## src/rtl/hcsr04_pkg.sv

```systemverilog
// Shared types and range limits for the HC-SR04 distance filter.
package hcsr04_pkg;

    typedef enum logic [1:0] {
        EMPTY = 2'd0,
        FILL  = 2'd1,
        FULL  = 2'd2
    } state_t;

    localparam int MAX_RANGE_CM = 400;
    localparam int MIN_RANGE_CM = 1;

    function automatic logic in_range(input logic [8:0] d);
        return (int'(d) >= MIN_RANGE_CM) && (int'(d) <= MAX_RANGE_CM);
    endfunction

endpackage

```

## src/rtl/hcsr04_dist_filter_if.sv

```systemverilog
// Sample/result bundle between the ranging front end and the distance filter.
interface hcsr04_dist_filter_if #(
    parameter int DEPTH = 4
);
    logic                     enable;
    logic [8:0]               dist_in;
    logic                     dist_valid;
    logic [8:0]               threshold;
    logic [8:0]               avg_out;
    logic                     avg_valid;
    logic                     near_alarm;
    logic                     stale;
    logic [$clog2(DEPTH):0]   fill_level;

    modport master (
        output enable, dist_in, dist_valid, threshold,
        input  avg_out, avg_valid, near_alarm, stale, fill_level
    );

    modport slave (
        input  enable, dist_in, dist_valid, threshold,
        output avg_out, avg_valid, near_alarm, stale, fill_level
    );
endinterface

```

## src/rtl/hcsr04_win_sum.sv

```systemverilog
// Circular sample window with running sum; exposes the post-write sum so the
// caller can register the mean in the same edge that stores the sample.
module hcsr04_win_sum #(
    parameter  int DEPTH = 4,
    localparam int PW    = $clog2(DEPTH),
    localparam int SW    = 9 + PW
) (
    input  logic          clk,
    input  logic          rst,
    input  logic          clr,
    input  logic          wr_en,
    input  logic          full,
    input  logic [8:0]    din,
    output logic [SW-1:0] sum_nxt_o
);

    logic [8:0]    buf_q [DEPTH];
    logic [PW-1:0] ptr_q, ptr_d;
    logic [SW-1:0] sum_q, sum_d;
    logic [8:0]    evicted;

    // When full the write pointer sits on the oldest entry, which is the one evicted.
    assign evicted = full ? buf_q[ptr_q] : 9'd0;

    always_comb begin
        ptr_d = ptr_q;
        sum_d = sum_q;
        if (clr) begin
            ptr_d = '0;
            sum_d = '0;
        end else if (wr_en) begin
            ptr_d = ptr_q + PW'(1);
            sum_d = sum_q + SW'(din) - SW'(evicted);
        end
    end

    assign sum_nxt_o = sum_d;

    always_ff @(posedge clk) begin
        if (rst || clr) begin
            ptr_q <= '0;
            sum_q <= '0;
            for (int i = 0; i < DEPTH; i++) buf_q[i] <= '0;
        end else begin
            ptr_q <= ptr_d;
            sum_q <= sum_d;
            if (wr_en) buf_q[ptr_q] <= din;
        end
    end

endmodule

```

## src/rtl/hcsr04_dist_filter.sv

```systemverilog
// Windowed-mean distance filter with near alarm and sample timeout.
// Optional outlier rejection (0 cm or beyond range) via HCSR04_FILT_OUTLIER_EN.
module hcsr04_dist_filter
    import hcsr04_pkg::*;
#(
    parameter int DEPTH       = 4,
    parameter int HYST_CM     = 5,
    parameter int TIMEOUT_CYC = 10_000_000
) (
    input  logic PCLK,
    input  logic PRESET,
    hcsr04_dist_filter_if.slave bus
);

    localparam int L  = $clog2(DEPTH);
    localparam int FW = L + 1;
    localparam int SW = 9 + L;
    localparam int TW = $clog2(TIMEOUT_CYC + 1);

    state_t        state_q, state_d;
    logic [FW-1:0] fill_q, fill_d;
    logic [8:0]    avg_q, avg_d;
    logic          avg_valid_q, avg_valid_d;
    logic          near_q, near_d;
    logic [TW-1:0] tmo_q, tmo_d;

    logic          sample_ok;
    logic          accept;
    logic          update;
    logic [SW-1:0] sum_nxt;
    logic [8:0]    avg_nxt;
    logic [9:0]    release_lvl;

`ifdef HCSR04_FILT_OUTLIER_EN
    assign sample_ok = in_range(bus.dist_in);
`else
    assign sample_ok = 1'b1;
`endif

    assign accept      = bus.dist_valid && bus.enable && sample_ok;
    assign update      = accept && ((state_q == FULL) ||
                                    ((state_q == FILL) && (fill_q == FW'(DEPTH - 1))));
    assign avg_nxt     = 9'(sum_nxt >> L);
    assign release_lvl = {1'b0, bus.threshold} + 10'(HYST_CM);

    hcsr04_win_sum #(.DEPTH(DEPTH)) u_win (
        .clk       (PCLK),
        .rst       (PRESET),
        .clr       (!bus.enable),
        .wr_en     (accept),
        .full      (state_q == FULL),
        .din       (bus.dist_in),
        .sum_nxt_o (sum_nxt)
    );

    always_comb begin
        state_d     = state_q;
        fill_d      = fill_q;
        avg_d       = avg_q;
        avg_valid_d = 1'b0;
        near_d      = near_q;
        tmo_d       = tmo_q;
        if (!bus.enable) begin
            state_d = EMPTY;
            fill_d  = '0;
            near_d  = 1'b0;
            tmo_d   = '0;
        end else begin
            if (accept) begin
                unique case (state_q)
                    EMPTY: begin
                        state_d = FILL;
                        fill_d  = FW'(1);
                    end
                    FILL: begin
                        fill_d = fill_q + FW'(1);
                        if (fill_q == FW'(DEPTH - 1)) state_d = FULL;
                    end
                    FULL:    state_d = FULL;
                    default: state_d = EMPTY;
                endcase
            end
            if (update) begin
                avg_d       = avg_nxt;
                avg_valid_d = 1'b1;
                if (avg_nxt < bus.threshold)             near_d = 1'b1;
                else if ({1'b0, avg_nxt} >= release_lvl) near_d = 1'b0;
            end
            if (accept)                        tmo_d = '0;
            else if (tmo_q != TW'(TIMEOUT_CYC)) tmo_d = tmo_q + TW'(1);
        end
    end

    always_ff @(posedge PCLK) begin
        if (PRESET) begin
            state_q     <= EMPTY;
            fill_q      <= '0;
            avg_q       <= '0;
            avg_valid_q <= 1'b0;
            near_q      <= 1'b0;
            tmo_q       <= '0;
        end else begin
            state_q     <= state_d;
            fill_q      <= fill_d;
            avg_q       <= avg_d;
            avg_valid_q <= avg_valid_d;
            near_q      <= near_d;
            tmo_q       <= tmo_d;
        end
    end

    assign bus.avg_out    = avg_q;
    assign bus.avg_valid  = avg_valid_q;
    assign bus.near_alarm = near_q;
    assign bus.stale      = (tmo_q == TW'(TIMEOUT_CYC));
    assign bus.fill_level = fill_q;

endmodule

```

## src/flat_wrapper.sv

```systemverilog
// flat-port wrapper written by rule: the top's interface ports become plain ports
module hcsr04_dist_filter_flat import hcsr04_pkg::*;
#(
    parameter int DEPTH       = 4,
    parameter int HYST_CM     = 5,
    parameter int TIMEOUT_CYC = 10_000_000
)
  (PCLK, PRESET, bus_enable, bus_dist_in, bus_dist_valid, bus_threshold, bus_avg_out, bus_avg_valid, bus_near_alarm, bus_stale, bus_fill_level);
  hcsr04_dist_filter_if #(.DEPTH(DEPTH)) bus_i ();
  input  logic PCLK;
  input  logic PRESET;
  input wire logic [$bits(bus_i.enable)-1:0] bus_enable;
  input wire logic [$bits(bus_i.dist_in)-1:0] bus_dist_in;
  input wire logic [$bits(bus_i.dist_valid)-1:0] bus_dist_valid;
  input wire logic [$bits(bus_i.threshold)-1:0] bus_threshold;
  output wire logic [$bits(bus_i.avg_out)-1:0] bus_avg_out;
  output wire logic [$bits(bus_i.avg_valid)-1:0] bus_avg_valid;
  output wire logic [$bits(bus_i.near_alarm)-1:0] bus_near_alarm;
  output wire logic [$bits(bus_i.stale)-1:0] bus_stale;
  output wire logic [$bits(bus_i.fill_level)-1:0] bus_fill_level;
  assign bus_i.enable = bus_enable;
  assign bus_i.dist_in = bus_dist_in;
  assign bus_i.dist_valid = bus_dist_valid;
  assign bus_i.threshold = bus_threshold;
  assign bus_avg_out = bus_i.avg_out;
  assign bus_avg_valid = bus_i.avg_valid;
  assign bus_near_alarm = bus_i.near_alarm;
  assign bus_stale = bus_i.stale;
  assign bus_fill_level = bus_i.fill_level;
  hcsr04_dist_filter #(.DEPTH(DEPTH), .HYST_CM(HYST_CM), .TIMEOUT_CYC(TIMEOUT_CYC)) u_core (.PCLK(PCLK), .PRESET(PRESET), .bus(bus_i));
endmodule
```

## config.mk

```make
export PLATFORM = ihp-sg13g2
export DESIGN_NAME = hcsr04_dist_filter_flat
export DESIGN_NICKNAME = d
export VERILOG_FILES = /design/src/rtl/hcsr04_pkg.sv /design/src/rtl/hcsr04_dist_filter_if.sv /design/src/rtl/hcsr04_win_sum.sv /design/src/rtl/hcsr04_dist_filter.sv /design/src/flat_wrapper.sv
export SDC_FILE = /design/constraint.sdc
export NUM_CORES = 1
export LEC_CHECK = 0
export BUFFER_PORTS_ARGS = -buffer_cell sg13g2_buf_2
export CAP_MARGIN = 20
export CELL_PAD_IN_SITES_DETAIL_PLACEMENT = 0
export CELL_PAD_IN_SITES_GLOBAL_PLACEMENT = 2
export CORE_MARGIN = 24
export CORE_UTILIZATION = 43
export DETAILED_ROUTE_END_ITERATION = 6
export PLACE_DENSITY = 0.91
export RECOVER_POWER = 50
export SETUP_SLACK_MARGIN = 0.1
export SLEW_MARGIN = 15
export SYNTH_ARGS = -nofsm -noshare
export SYNTH_HDL_FRONTEND = slang
export SYNTH_SLANG_ARGS = --single-unit
export TNS_END_PERCENT = 30
```

## constraint.sdc

```tcl
create_clock -name PCLK -period 6.8 [get_ports PCLK]
set_input_delay 1.36 -clock PCLK [delete_from_list [all_inputs] [get_ports PCLK]]
set_output_delay 1.36 -clock PCLK [all_outputs]
set_load 0.01 [all_outputs]
```

==> results.py <==
metrics = {
    "timing": {
        "final.hold.worst_slack_ns": 0.294,
        "drv_fanout": 1,
        "setup_slack_ns": 2.95,
        "timing_hold_violations_final": 0,
        "min_period_over_period": 0.567,
        "rsz0062_at_grt": "no",
        "finalSetupViolCount": 0,
        "tns_ns": 0,
        "timing.max_slew.rel_slack": 0.796,
        "finalCriticalPeriod_ns": 3.85,
        "clock_skew_ns": 0.00368,
        "clock.fmax_mhz": 260,
        "tightestPinTransition_ns": 0.511,
        "finalMaxSlewViolations": 0,
    },
    "final_layout": {
        "utilization": 0.505,
        "finish.net_count": 918,
        "antennaDiodeCount": 0,
        "final_area_um2": 12500,
        "area_growth_syn_to_layout_pct": 13.4,
        "fin_cells": 899,
        "drive_above_1_share": 0.0467,
    },
    "flow_run": {
        "max-cap-violations": 0,
    },
    "drt": {
        "postRouteAntennaNets": 0,
        "detail_route.wirelength_um": 20200,
        "drtPass1Iterations": 4,
        "post_drt_via_cell_ratio": 5.96,
        "drt_drc_violations_left": 0,
        "detailedRoute.firstIterationViolations": 269,
        "wire_per_inst_um": 22.5,
        "num_vias": 5354,
    },
    "worst_setup_path": {
        "critical_path.slowest_cell": "sg13g2_a221oi_1",
        "critPathArrivalTime_ns": 4.02,
        "crit_path_start_kind": "input port",
        "path_buf_inv": 3,
        "cpLargestDelayFamily": "compound AO/OA/AOI/OAI gates",
        "critPathMaxFanout": 6,
        "path_class": "input port to flop",
        "critPathCaptureType": "flop",
        "path_cells": "buf_2, buf_1, nand2_1, and2_1, mux2_1, a22oi_1, xor2_1, nor2b_1, a221oi_1, nor2_1, o21ai_1, buf_1, o21ai_1, a221oi_1, a221oi_1, or4_1, nand3_1, a21oi_2, o21ai_1",
        "timing.critical_path.required_ns": 6.96,
        "slowest_delay_ns": 0.34,
    },
    "floorplan": {
        "core_region_area_um2": 24800,
        "start_util": 0.445,
        "tap-cell-count": 0,
        "placementRows": 41,
        "die_area_um2": 43300,
        "chipWidth_um": 208,
        "chipHeight_um": 208,
        "io_pins": 37,
    },
    "clock_tree": {
        "clock_latency_ns": 0.30,
        "cts.path.max_buffers": 2,
        "cts.hold.buffers_added": 0,
        "cts.clk_slew.worst_paths_ns": 0.03,
        "tritoncts": "built",
        "post-cts-setup-buffer-count": 0,
        "clock-root-buffer": "sg13g2_buf_8",
        "clkSinkCount": 91,
        "htree_num_levels": 4,
        "cts_made_buffers": 17,
        "postCtsResizedCells": 0,
    },
    "grt": {
        "grt_antenna_before_repair": 0,
        "grt_remaining_overflow": 0,
        "grt_first_pass_wirelength_um": 32300,
        "vias_in_the_first_global_route": 5363,
        "maximum_number_of_pins_on_one_net_before_global_route_repair": 17,
        "globalRouteTotalUtil": 0.0639,
    },
    "status": {
        "run_status": "finished with violations",
        "failed_checks": "max-fanout violations",
    },
    "power": {
        "p_seq_frac": 0.537,
        "power_frac_comb": 0.084,
        "total_power_consumption_mw": 1.37,
        "clock_power_share": 0.380,
        "cell_internal_pwr_mw": 1.13,
        "power.net_switching_mw": 0.241,
        "total_leakage_power_nw": 815,
        "vdd_ir_drop_max_mv": 1.80,
        "power.share.switching": 0.175,
        "pwr_density_cell_nw_per_um2": 110,
    },
    "place": {
        "instance_area_at_placement_um2": 11800,
        "placed_cells_incl_taps": 877,
        "post-place-ws_ns": 2.67,
        "detailedPlacementHpwl_um": 15900,
        "placement.io_buffers": 36,
        "place_congestion": 0.482,
    },
    "logic_synthesis": {
        "synth_largest_type_area_fraction": 0.404,
        "yosysMostFrequentCell": "sg13g2_nand2_1",
        "synth_area_per_cell_um2": 14.3,
        "netlist_area_before_placement_um2": 11000,
        "ys_warnings": 1,
        "yosys-top-cells-area": "sg13g2_dfrbpq_1 40%, sg13g2_nand2_1 8.0%, sg13g2_nor2_1 5.9%",
        "post-synth-top-area-cell": "sg13g2_dfrbpq_1",
        "synth_seq_cells": 91,
        "netlist_instances": 770,
        "synth.lib_cells_used.distinct": 37,
        "synthFlopType": "sg13g2_dfrbpq_1",
        "synth_top_cells_by_count": "122 x sg13g2_nand2_1, 91 x sg13g2_dfrbpq_1, 90 x sg13g2_nor2_1",
        "synth.yosys.seq_area_share": 0.404,
    },
    "hold_path": {
        "min_path_type": "flop to flop",
    },
}
[flip-flops by register name (all words and copies together) (netlist names), named ones only]
register,count
u_core.bus.fill_level,3
u_core.tmo_q,24
u_core.u_win.sum_q,11
u_core.u_win.buf_q,36
u_core.bus.avg_out,9
u_core.u_win.ptr_q,2
u_core.state_q,2
u_core.bus.avg_valid,1
u_core.bus.near_alarm,1
[area by class of cell]
cell class | instances | area (µm²)
multi-input cells | 590 | 5870
clock buffers | 17 | 749
clock inverters | 5 | 27.2
flip-flops and latches | 91 | 4460
repair buffers | 76 | 586
tie cells | 91 | 660
fillers | 1474 | 12300
inverters | 29 | 160
[worst register-to-register path, stage delays in order, from the launching register on]
cell	delay, ns
sg13g2_dfrbpq_1	0.21
sg13g2_nor2b_1	0.26
sg13g2_buf_1	0.21
sg13g2_nand3_1	0.24
sg13g2_nand3_1	0.15
sg13g2_nand3_1	0.11
sg13g2_a221oi_1	0.31
sg13g2_a21o_1	0.23
sg13g2_a221oi_1	0.14
sg13g2_a21o_1	0.14
sg13g2_o21ai_1	0.17
sg13g2_buf_1	0.18
sg13g2_o21ai_1	0.09
sg13g2_a221oi_1	0.34
sg13g2_a221oi_1	0.15
sg13g2_or4_1	0.23
sg13g2_nand3_1	0.06
sg13g2_a21oi_2	0.06
sg13g2_o21ai_1	0.09
[metal layers]
layer,wire length [µm],global-route usage
Metal2,10400,0.153
Metal5,0,0
Metal4,530,0.000719
Metal3,9230,0.106
[cell usage in the layout (no fill, tap or decap)]
cell | netlist | layout
sg13g2_buf_2 | 5 | 19
sg13g2_buf_16 | 1 | 16
sg13g2_mux4_1 | 6 | 6
sg13g2_and2_1 | 18 | 18
sg13g2_buf_1 | 48 | 57
sg13g2_and4_1 | 6 | 6
sg13g2_a22oi_1 | 8 | 8
sg13g2_a21oi_1 | 55 | 55
sg13g2_nor2_1 | 90 | 90
sg13g2_nor3_1 | 21 | 21
sg13g2_inv_2 | 1 | 1
sg13g2_or4_1 | 4 | 4
sg13g2_or2_1 | 9 | 9
sg13g2_nand3_1 | 37 | 37
sg13g2_nand3b_1 | 2 | 2
sg13g2_inv_1 | 28 | 33
sg13g2_a21oi_2 | 2 | 2
sg13g2_or3_1 | 8 | 8
sg13g2_a21o_1 | 13 | 13
sg13g2_nor3_2 | 1 | 1
sg13g2_o21ai_1 | 59 | 59
sg13g2_nand2_1 | 122 | 122
sg13g2_xor2_1 | 20 | 20
sg13g2_nor2b_1 | 7 | 7
sg13g2_mux2_1 | 14 | 14
sg13g2_tiehi | 1 | 91
sg13g2_a221oi_1 | 13 | 13
sg13g2_mux2_2 | 1 | 1
sg13g2_nand4_1 | 11 | 11
sg13g2_and3_1 | 11 | 11
sg13g2_a21o_2 | 1 | 1
sg13g2_xnor2_1 | 28 | 28
sg13g2_nor4_1 | 11 | 11
sg13g2_dfrbpq_1 | 91 | 91
sg13g2_nand2b_1 | 12 | 12
sg13g2_buf_8 | 3 | 1
[worst paths after layout]
kind	from	end	slack [ns]	cells past startpoint
setup / recovery	bus_dist_in[4]	u_core.bus.near_alarm	2.95	19
hold reg to reg	u_core.u_win.buf_q[1][2]	u_core.u_win.buf_q[1][2]	0.29	2
setup reg to reg	u_core.state_q[1]	u_core.bus.near_alarm	3.31	18
hold / removal	u_core.u_win.buf_q[1][2]	u_core.u_win.buf_q[1][2]	0.29	2
[power by group through the flow]
stage | sequential (mW) | clock (mW) | combinational (mW)
floorplan | 0.741 | 0 | 0.0911
global placement | 0.743 | 0 | 0.110
detailed placement | 0.743 | 0 | 0.113
CTS | 0.736 | 0.532 | 0.113
global route | 0.737 | 0.552 | 0.128
finish | 0.736 | 0.521 | 0.115
[cells by family (layout without fill, tap and decap cells)]
family / count (synthesis) / in the layout / synth area share
other cells: 1 / 91 / 0.000658
flops: 91 / 91 / 0.404
buf+inv: 88 / 127 / 0.0633
compound gates: 151 / 151 / 0.138
xor+xnor: 48 / 48 / 0.0632
simple gates: 370 / 370 / 0.286
mux: 21 / 21 / 0.0456
Power figures use the tool's default switching activity.
